## config.mk

```make
export PLATFORM = ihp-sg13g2
export DESIGN_NAME = matmul_lane_engine
export DESIGN_NICKNAME = d
export VERILOG_FILES = /design/src/rtl/matmul_pkg.sv /design/src/rtl/mac_lane.sv /design/src/rtl/matmul_lane_engine.sv
export SDC_FILE = /design/constraint.sdc
export NUM_CORES = 2
export LEC_CHECK = 0
export ABC_AREA = 0
export BUFFER_PORTS_ARGS = -buffer_cell sg13g2_buf_4
export CAP_MARGIN = 30
export CORE_MARGIN = 18
export CORE_UTILIZATION = 40
export CTS_CLUSTER_SIZE = 8
export DETAILED_ROUTE_END_ITERATION = 16
export PLACE_DENSITY = 0.63
export SLEW_MARGIN = 20
export SYNTH_ARGS = -nofsm -noshare
export SYNTH_HDL_FRONTEND = slang
export SYNTH_SLANG_ARGS = --single-unit
export TNS_END_PERCENT = 30
```

## constraint.sdc

```tcl
create_clock -name clk -period 8.63 [get_ports clk]
set_input_delay 0.863 -clock clk [delete_from_list [all_inputs] [get_ports clk]]
set_output_delay 0.863 -clock clk [all_outputs]
set_load 0.005 [all_outputs]
```

## src/rtl/matmul_pkg.sv

```systemverilog
// ============================================================================
// Module   : matmul_pkg
// Purpose  : Shared FSM encoding and sizing helpers for matmul_lane_engine.
// Revision : 1.0 - initial release
// ============================================================================
`default_nettype none

package matmul_pkg;

    typedef enum logic [1:0] {
        ST_IDLE = 2'd0,
        ST_CALC = 2'd1,
        ST_WB   = 2'd2,
        ST_DONE = 2'd3
    } state_e;

    localparam int unsigned WORD_W = 32;

    // 32-bit X words that make up one row image of LANES elements
    function automatic int unsigned wpr_of(input int unsigned lanes, input int unsigned dw);
        return (lanes * dw) / WORD_W;
    endfunction

    // index width that never collapses to zero bits
    function automatic int unsigned idx_w(input int unsigned depth);
        return (depth > 1) ? $clog2(depth) : 1;
    endfunction

endpackage

`default_nettype wire

```

## src/rtl/mac_lane.sv

```systemverilog
// ============================================================================
// Module   : mac_lane
// Purpose  : One unsigned multiply-accumulate lane with clear and enable.
//            MATMUL_SAT_EN selects saturating accumulation (else wraps).
// Revision : 1.0 - initial release
// ============================================================================
`default_nettype none

module mac_lane
    import matmul_pkg::*;
#(
    parameter int DW    = 8,
    parameter int ACC_W = 18
) (
    input  logic             clk,
    input  logic             rst,
    input  logic             clear,
    input  logic             en,
    input  logic [DW-1:0]    a,
    input  logic [DW-1:0]    x,
    output logic [ACC_W-1:0] acc
);

    localparam int PROD_W = 2 * DW;
    localparam int SUM_W  = ((ACC_W > PROD_W) ? ACC_W : PROD_W) + 1;

    logic [ACC_W-1:0]  acc_q, acc_d;
    logic [PROD_W-1:0] prod;
    logic [SUM_W-1:0]  sum;
    logic [ACC_W-1:0]  acc_next;

    always_comb begin
        prod = PROD_W'(a) * PROD_W'(x);
        sum  = SUM_W'(acc_q) + SUM_W'(prod);
`ifdef MATMUL_SAT_EN
        acc_next = (|sum[SUM_W-1:ACC_W]) ? '1 : sum[ACC_W-1:0];
`else
        acc_next = sum[ACC_W-1:0];
`endif
        acc_d = acc_q;
        if (clear) begin
            acc_d = '0;
        end else if (en) begin
            acc_d = acc_next;
        end
    end

    always_ff @(posedge clk or negedge rst) begin
        if (!rst) begin
            acc_q <= '0;
        end else begin
            acc_q <= acc_d;
        end
    end

    assign acc = acc_q;

endmodule

`default_nettype wire

```

## src/rtl/matmul_lane_engine.sv

```systemverilog
// ============================================================================
// Module   : matmul_lane_engine
// Purpose  : Y = A*X over LANES parallel MAC lanes with loadable A/X stores,
//            result SRAM and start/busy handshake. MATMUL_SAT_EN: saturate.
// Revision : 1.0 - initial release
// ============================================================================
`default_nettype none

module matmul_lane_engine
    import matmul_pkg::*;
#(
    parameter int LANES          = 4,
    parameter int DW             = 8,
    parameter int ACC_W          = 18,
    parameter int K_MAX          = 16,
    parameter int ROWS_MAX       = 8,
    parameter int APB_ADDR_WIDTH = 12
) (
    input  logic                                clk,
    input  logic                                rst,
    input  logic                                load_en,
    input  logic                                valid_input,
    input  logic [31:0]                         PWDATA,
    input  logic                                coef_we,
    input  logic [$clog2(ROWS_MAX*K_MAX)-1:0]   coef_addr,
    input  logic [DW-1:0]                       coef_wdata,
    input  logic [$clog2(K_MAX)-1:0]            k_len,
    input  logic [$clog2(ROWS_MAX)-1:0]         row_cnt,
    input  logic                                start,
    input  logic                                read_n,
    input  logic [APB_ADDR_WIDTH-1:0]           r_addr,
    output logic                                busy,
    output logic                                load_done,
    output logic                                cal_finish,
    output logic                                ry,
    output logic [31:0]                         data_out
);

    localparam int WPR = wpr_of(LANES, DW);
    localparam int KW  = idx_w(K_MAX);
    localparam int RW  = idx_w(ROWS_MAX);
    localparam int LW  = idx_w(LANES);
    localparam int XD  = K_MAX * WPR;
    localparam int XAW = idx_w(XD);
    localparam int PW  = $clog2(XD + 1);
    localparam int AD  = ROWS_MAX * K_MAX;
    localparam int RD  = ROWS_MAX * LANES;
    localparam int RAW = idx_w(RD);

    logic [31:0]   x_mem   [XD];
    logic [DW-1:0] a_mem   [AD];
    logic [31:0]   res_mem [RD];

    state_e        state_q, state_d;
    logic [RW-1:0] row_q, row_d, rcnt_q, rcnt_d;
    logic [KW-1:0] k_q, k_d, klen_q, klen_d;
    logic [LW-1:0] lane_q, lane_d;
    logic [PW-1:0] load_ptr_q, load_ptr_d;
    logic          load_done_q, load_done_d;
    logic          busy_q, busy_d;
    logic          cal_finish_q, cal_finish_d;
    logic          ry_q, ry_d;
    logic [31:0]   data_out_q, data_out_d;

    logic            acc_clr, mac_en, x_we, a_we, res_we, rd_hit;
    logic [KW:0]     klen_eff;
    logic [PW-1:0]   load_target;
    logic [RAW-1:0]  res_waddr;
    logic [31:0]     res_wdata;
    logic [DW-1:0]   a_cur;
    logic [WPR*32-1:0] x_row;
    logic [ACC_W-1:0]  acc_all [LANES];

    assign klen_eff    = (k_len == '0) ? (KW+1)'(K_MAX) : {1'b0, k_len};
    assign load_target = PW'(int'(klen_eff) * WPR);
    assign x_we   = load_en && valid_input && !busy_q && !load_done_q && (load_ptr_q < PW'(XD));
    assign a_we   = coef_we && !busy_q;
    assign mac_en = (state_q == ST_CALC);
    assign res_we = (state_q == ST_WB);
    assign res_waddr = RAW'(int'(row_q) * LANES + int'(lane_q));
    assign res_wdata = 32'(acc_all[lane_q]);
    assign a_cur     = a_mem[{row_q, k_q}];
    assign rd_hit    = (int'(r_addr) < RD);

    // row image of X for the current k; lane l sits at bits [l*DW +: DW]
    always_comb begin
        x_row = '0;
        for (int w = 0; w < WPR; w++) begin
            x_row[w*32 +: 32] = x_mem[XAW'(int'(k_q) * WPR + w)];
        end
    end

    for (genvar l = 0; l < LANES; l++) begin : g_lane
        mac_lane #(
            .DW    (DW),
            .ACC_W (ACC_W)
        ) u_mac (
            .clk   (clk),
            .rst   (rst),
            .clear (acc_clr),
            .en    (mac_en),
            .a     (a_cur),
            .x     (x_row[l*DW +: DW]),
            .acc   (acc_all[l])
        );
    end

    always_comb begin
        state_d    = state_q;
        row_d      = row_q;
        k_d        = k_q;
        lane_d     = lane_q;
        klen_d     = klen_q;
        rcnt_d     = rcnt_q;
        acc_clr    = 1'b0;
        load_ptr_d = load_ptr_q;
        load_done_d = load_done_q;

        case (state_q)
            ST_IDLE: begin
                if (start && load_done_q) begin
                    state_d = ST_CALC;
                    row_d   = '0;
                    k_d     = '0;
                    lane_d  = '0;
                    klen_d  = k_len;
                    rcnt_d  = row_cnt;
                    acc_clr = 1'b1;
                end
            end
            ST_CALC: begin
                // k_len/row_cnt of 0 mean the maximum: the -1 wraps to all ones
                if (k_q == klen_q - KW'(1)) begin
                    state_d = ST_WB;
                    k_d     = '0;
                    lane_d  = '0;
                end else begin
                    k_d = k_q + KW'(1);
                end
            end
            ST_WB: begin
                if (lane_q == LW'(LANES - 1)) begin
                    lane_d = '0;
                    if (row_q == rcnt_q - RW'(1)) begin
                        state_d = ST_DONE;
                    end else begin
                        state_d = ST_CALC;
                        row_d   = row_q + RW'(1);
                        acc_clr = 1'b1;
                    end
                end else begin
                    lane_d = lane_q + LW'(1);
                end
            end
            default: begin
                state_d = ST_IDLE;
            end
        endcase

        if (x_we) begin
            load_ptr_d = load_ptr_q + PW'(1);
        end
        if (!busy_q && !load_done_q && (load_ptr_d >= load_target)) begin
            load_done_d = 1'b1;
        end
        if (state_q == ST_DONE) begin
            load_ptr_d  = '0;
            load_done_d = 1'b0;
        end

        busy_d       = (state_d == ST_CALC) || (state_d == ST_WB);
        cal_finish_d = (state_d == ST_DONE);
        ry_d         = !read_n;
        data_out_d   = data_out_q;
        if (!read_n) begin
            data_out_d = rd_hit ? res_mem[r_addr[RAW-1:0]] : '0;
        end
    end

    always_ff @(posedge clk or negedge rst) begin
        if (!rst) begin
            state_q      <= ST_IDLE;
            row_q        <= '0;
            k_q          <= '0;
            lane_q       <= '0;
            klen_q       <= '0;
            rcnt_q       <= '0;
            load_ptr_q   <= '0;
            load_done_q  <= 1'b0;
            busy_q       <= 1'b0;
            cal_finish_q <= 1'b0;
            ry_q         <= 1'b0;
            data_out_q   <= '0;
        end else begin
            state_q      <= state_d;
            row_q        <= row_d;
            k_q          <= k_d;
            lane_q       <= lane_d;
            klen_q       <= klen_d;
            rcnt_q       <= rcnt_d;
            load_ptr_q   <= load_ptr_d;
            load_done_q  <= load_done_d;
            busy_q       <= busy_d;
            cal_finish_q <= cal_finish_d;
            ry_q         <= ry_d;
            data_out_q   <= data_out_d;
        end
    end

    // storage arrays survive reset so finished rows stay readable
    always_ff @(posedge clk) begin
        if (x_we) begin
            x_mem[load_ptr_q[XAW-1:0]] <= PWDATA;
        end
        if (a_we) begin
            a_mem[coef_addr] <= coef_wdata;
        end
        if (res_we) begin
            res_mem[res_waddr] <= res_wdata;
        end
    end

    assign busy       = busy_q;
    assign load_done  = load_done_q;
    assign cal_finish = cal_finish_q;
    assign ry         = ry_q;
    assign data_out   = data_out_q;

endmodule

`default_nettype wire

```

==> metrics.txt <==
Clk Latency, worst-skew pair=500 ps; RSZ-0062 raised after global routing=no; DRT Pass-1 Iters=5; syn avg cell area=22.2 sq um; hold buffers post-CTS=0; clk_skew=34.2 ps; PwrDens=161 mW/mm^2; post-synthesis sequential area ratio=50.2%; Initial Util=40.3%; Main synth FF type=dfrbpq_1; Max-slew headroom=60.1%; hold path cells=2; most frequent cell after synthesis=mux2_1; Core Region=0.541 sq mm; # DRC=0; worst vdd rail ir drop=11.5 mV; Worst-path clk slew=30 ps; Filler cells=30028; via count=79283; Routed Antenna Nets=0; Max Cap Violations=0; crit end category=flip-flop; Compound-Gate Fraction of Synth Area=4.61%; worst path required time=9010 ps; setup tns final=0 ps; CP Class=flip-flop to flip-flop; area share of the largest cell type after synthesis=50.2%; Critical Path Fanout Max=8; max-fanout violation count=4; Crit path top cell by count=buf_1; boundary pin count=109; share of cells above drive strength 1=4.46%; Post-Syn Area=0.218 sq mm; cell row count=194; arrival time of the worst setup path=7580 ps; Final Critical Period=7200 ps; Final Cell Area=0.246 sq mm; htree depth=6; main combinational cell family by area after synthesis=multiplexers; Initial DRC Count=4992; dpl cell area=0.228 sq mm; TritonCTS clock tree=done; initial antenna violation count=1; I/O Buffers=94; CTS sink count=2229; capturing point of the worst reg2reg path=g_lane[3].u_mac.acc[16]$_DFFE_PN0P_; first-pass GRT wire length=685000 um; status=complete, but fails checks; Cells after Synth=9807; Placed Cells=11661; yosys warns=1; max incr delay on CP=570 ps; Reg area=0.109 sq mm; worst slew pin tran=1000 ps; ant diodes=0; mux contribution to synthesized area=28.1%; maximum buffer depth of the clock tree=4; max frequency=139 MHz; die height=774 um; Inserted Clock Buffers=348; Die W=774 um; root buf cell=buf_16; well tap count=0; number of synthesized register bits=2229; Startpoint Class=flip-flop; Final Max Tran Viols=0; top cells by count, synth=mux2_1, dfrbpq_1, buf_1, mux4_1, nand2_1; cts repair resizes=0; Multi-input gate area=0.0946 sq mm; WHS=291 ps; Setup Buffers After CTS=0; failing checks=fanout limit; Hold Fails Final Rpt=0; final worst path period share=83.4%; largest net degree at the start of global routing=17; slowest CP cell=nand3_1; Hold Startpoint=data_out[16]$_DFFE_PN0N_; Routed WL=475000 um; Placement Setup Slack=1620 ps; Worst Hold End=data_out[16]$_DFFE_PN0N_; hold crit path type=flip-flop to flip-flop; Layout Nets=12084; die footprint=0.599 sq mm; Total GRT Usage=9.83%; R2R depth=29; R2R setup slack=1430 ps; area grow syn2layout=12.9%; Non-Filler Instances=12051; post-DP HPWL=360000 um; Worst Slack Setup Final=1430 ps; vias per cell=6.58; GRT overflow=0; Area contributors post-synth=dfrbpq_1, mux2_1, mux4_1; dominant cell type by area after synthesis=dfrbpq_1; gpl congestion=0.488; static leakage=20000 nW; Synth cell types=43; DR WL/cell=39.4 um; vias in the first global route=82701; XOR/XNOR Fraction of Synth Area=3.03%; endpoints failing setup=0; Simple-Gate Fraction of Synth Area=7.65%; RR Startpoint=k_q[0]$_DFFE_PN0P_
[layout by cell type (no fill, tap or decap), drive strengths merged]
cell / synthesis / routed
mux2: 2253 / 2253
dfrbpq: 2229 / 2229
tiehi: 1 / 2112
buf: 1299 / 1419
mux4: 535 / 535
nand2: 524 / 524
o21ai: 450 / 450
nor2: 419 / 419
xnor2: 347 / 347
a21oi: 212 / 212
nand2b: 194 / 194
nand3: 186 / 186
a22oi: 132 / 132
inv: 119 / 119
nor3: 118 / 118
xor2: 108 / 108
nor2b: 107 / 107
and2: 106 / 106
a21o: 99 / 99
a221oi: 88 / 88
nand4: 68 / 68
or2: 60 / 60
nor4: 47 / 47
or3: 33 / 33
and3: 32 / 32
nand3b: 18 / 18
and4: 15 / 15
tielo: 1 / 14
or4: 7 / 7
[logic make-up after synthesis]
group	Yosys count
multiplexers	2788
flip-flops	2229
AND/OR/NAND/NOR	1934
buffers and inverters	1418
AO/OA/AOI/OAI	981
XOR/XNOR	455
other	2
[power breakdown]
group,internal (W),switching [W]
clock network,0.00655,0.00333
logic,0.00578,0.00763
registers,0.0157,0.000555
total,0.0280,0.0115
[sequential cells by signal, indices dropped and copies added, names as in the netlist]
signal	flops
a_mem	1024
res_mem	576
x_mem	512
g_lane.u_mac.acc	72
data_out	18
load_ptr_q	5
k_q	4
klen_q	4
rcnt_q	3
row_q	3
lane_q	2
state_q	2
busy	1
cal_finish	1
load_done	1
ry	1
[how the worst max path moves through the flow]
stage	from	endpoint	slack (ps)
finish	k_q[0]$_DFFE_PN0P_	g_lane[3].u_mac.acc[16]$_DFFE_PN0P_	1430
global route	k_q[1]$_DFFE_PN0P_	g_lane[3].u_mac.acc[16]$_DFFE_PN0P_	1020
CTS	k_q[0]$_DFFE_PN0P_	g_lane[3].u_mac.acc[14]$_DFFE_PN0P_	1620
detailed placement	k_q[0]$_DFFE_PN0P_	g_lane[3].u_mac.acc[16]$_DFFE_PN0P_	1620
global placement	k_q[0]$_DFFE_PN0P_	g_lane[3].u_mac.acc[16]$_DFFE_PN0P_	1750
floorplan	k_q[0]$_DFFE_PN0P_	g_lane[2].u_mac.acc[17]$_DFFE_PN0P_	4530
[worst max-delay path: cells and delay by family (launching register included)]
kind | cells | cell delay [ps]
multiplexers | 3 | 660
AO/OA/AOI/OAI | 10 | 1880
buffers and inverters | 6 | 1820
flip-flops | 1 | 370
XOR/XNOR | 1 | 160
AND/OR/NAND/NOR | 9 | 2150
[through the flow]
| step | power [W] | util, % |
|---|---|---|
| after floorplan | 0.0276 | - |
| after global placement | 0.0294 | 42.2 |
| after detailed placement | 0.0296 | 42.2 |
| after CTS | 0.0395 | 45.4 |
| after global routing | 0.0412 | 45.4 |
| final | 0.0396 | 45.4 |
[routing by layer]
layer / track usage [%] / routed length, um
Metal4: 0.375 / 17300
Metal3: 16.1 / 212000
Metal5: 0.0140 / 409
Metal2: 23.5 / 245000
[cell type report]
type,instances,area share [%]
multi-input cells,6158,38.5
clock buffers,390,7.19
flip-flops and latches,2229,44.4
tie cells,2126,6.28
inverters,119,0.274
repair buffers,1029,3.32
Note: power is estimated with default switching activity, not from simulation.
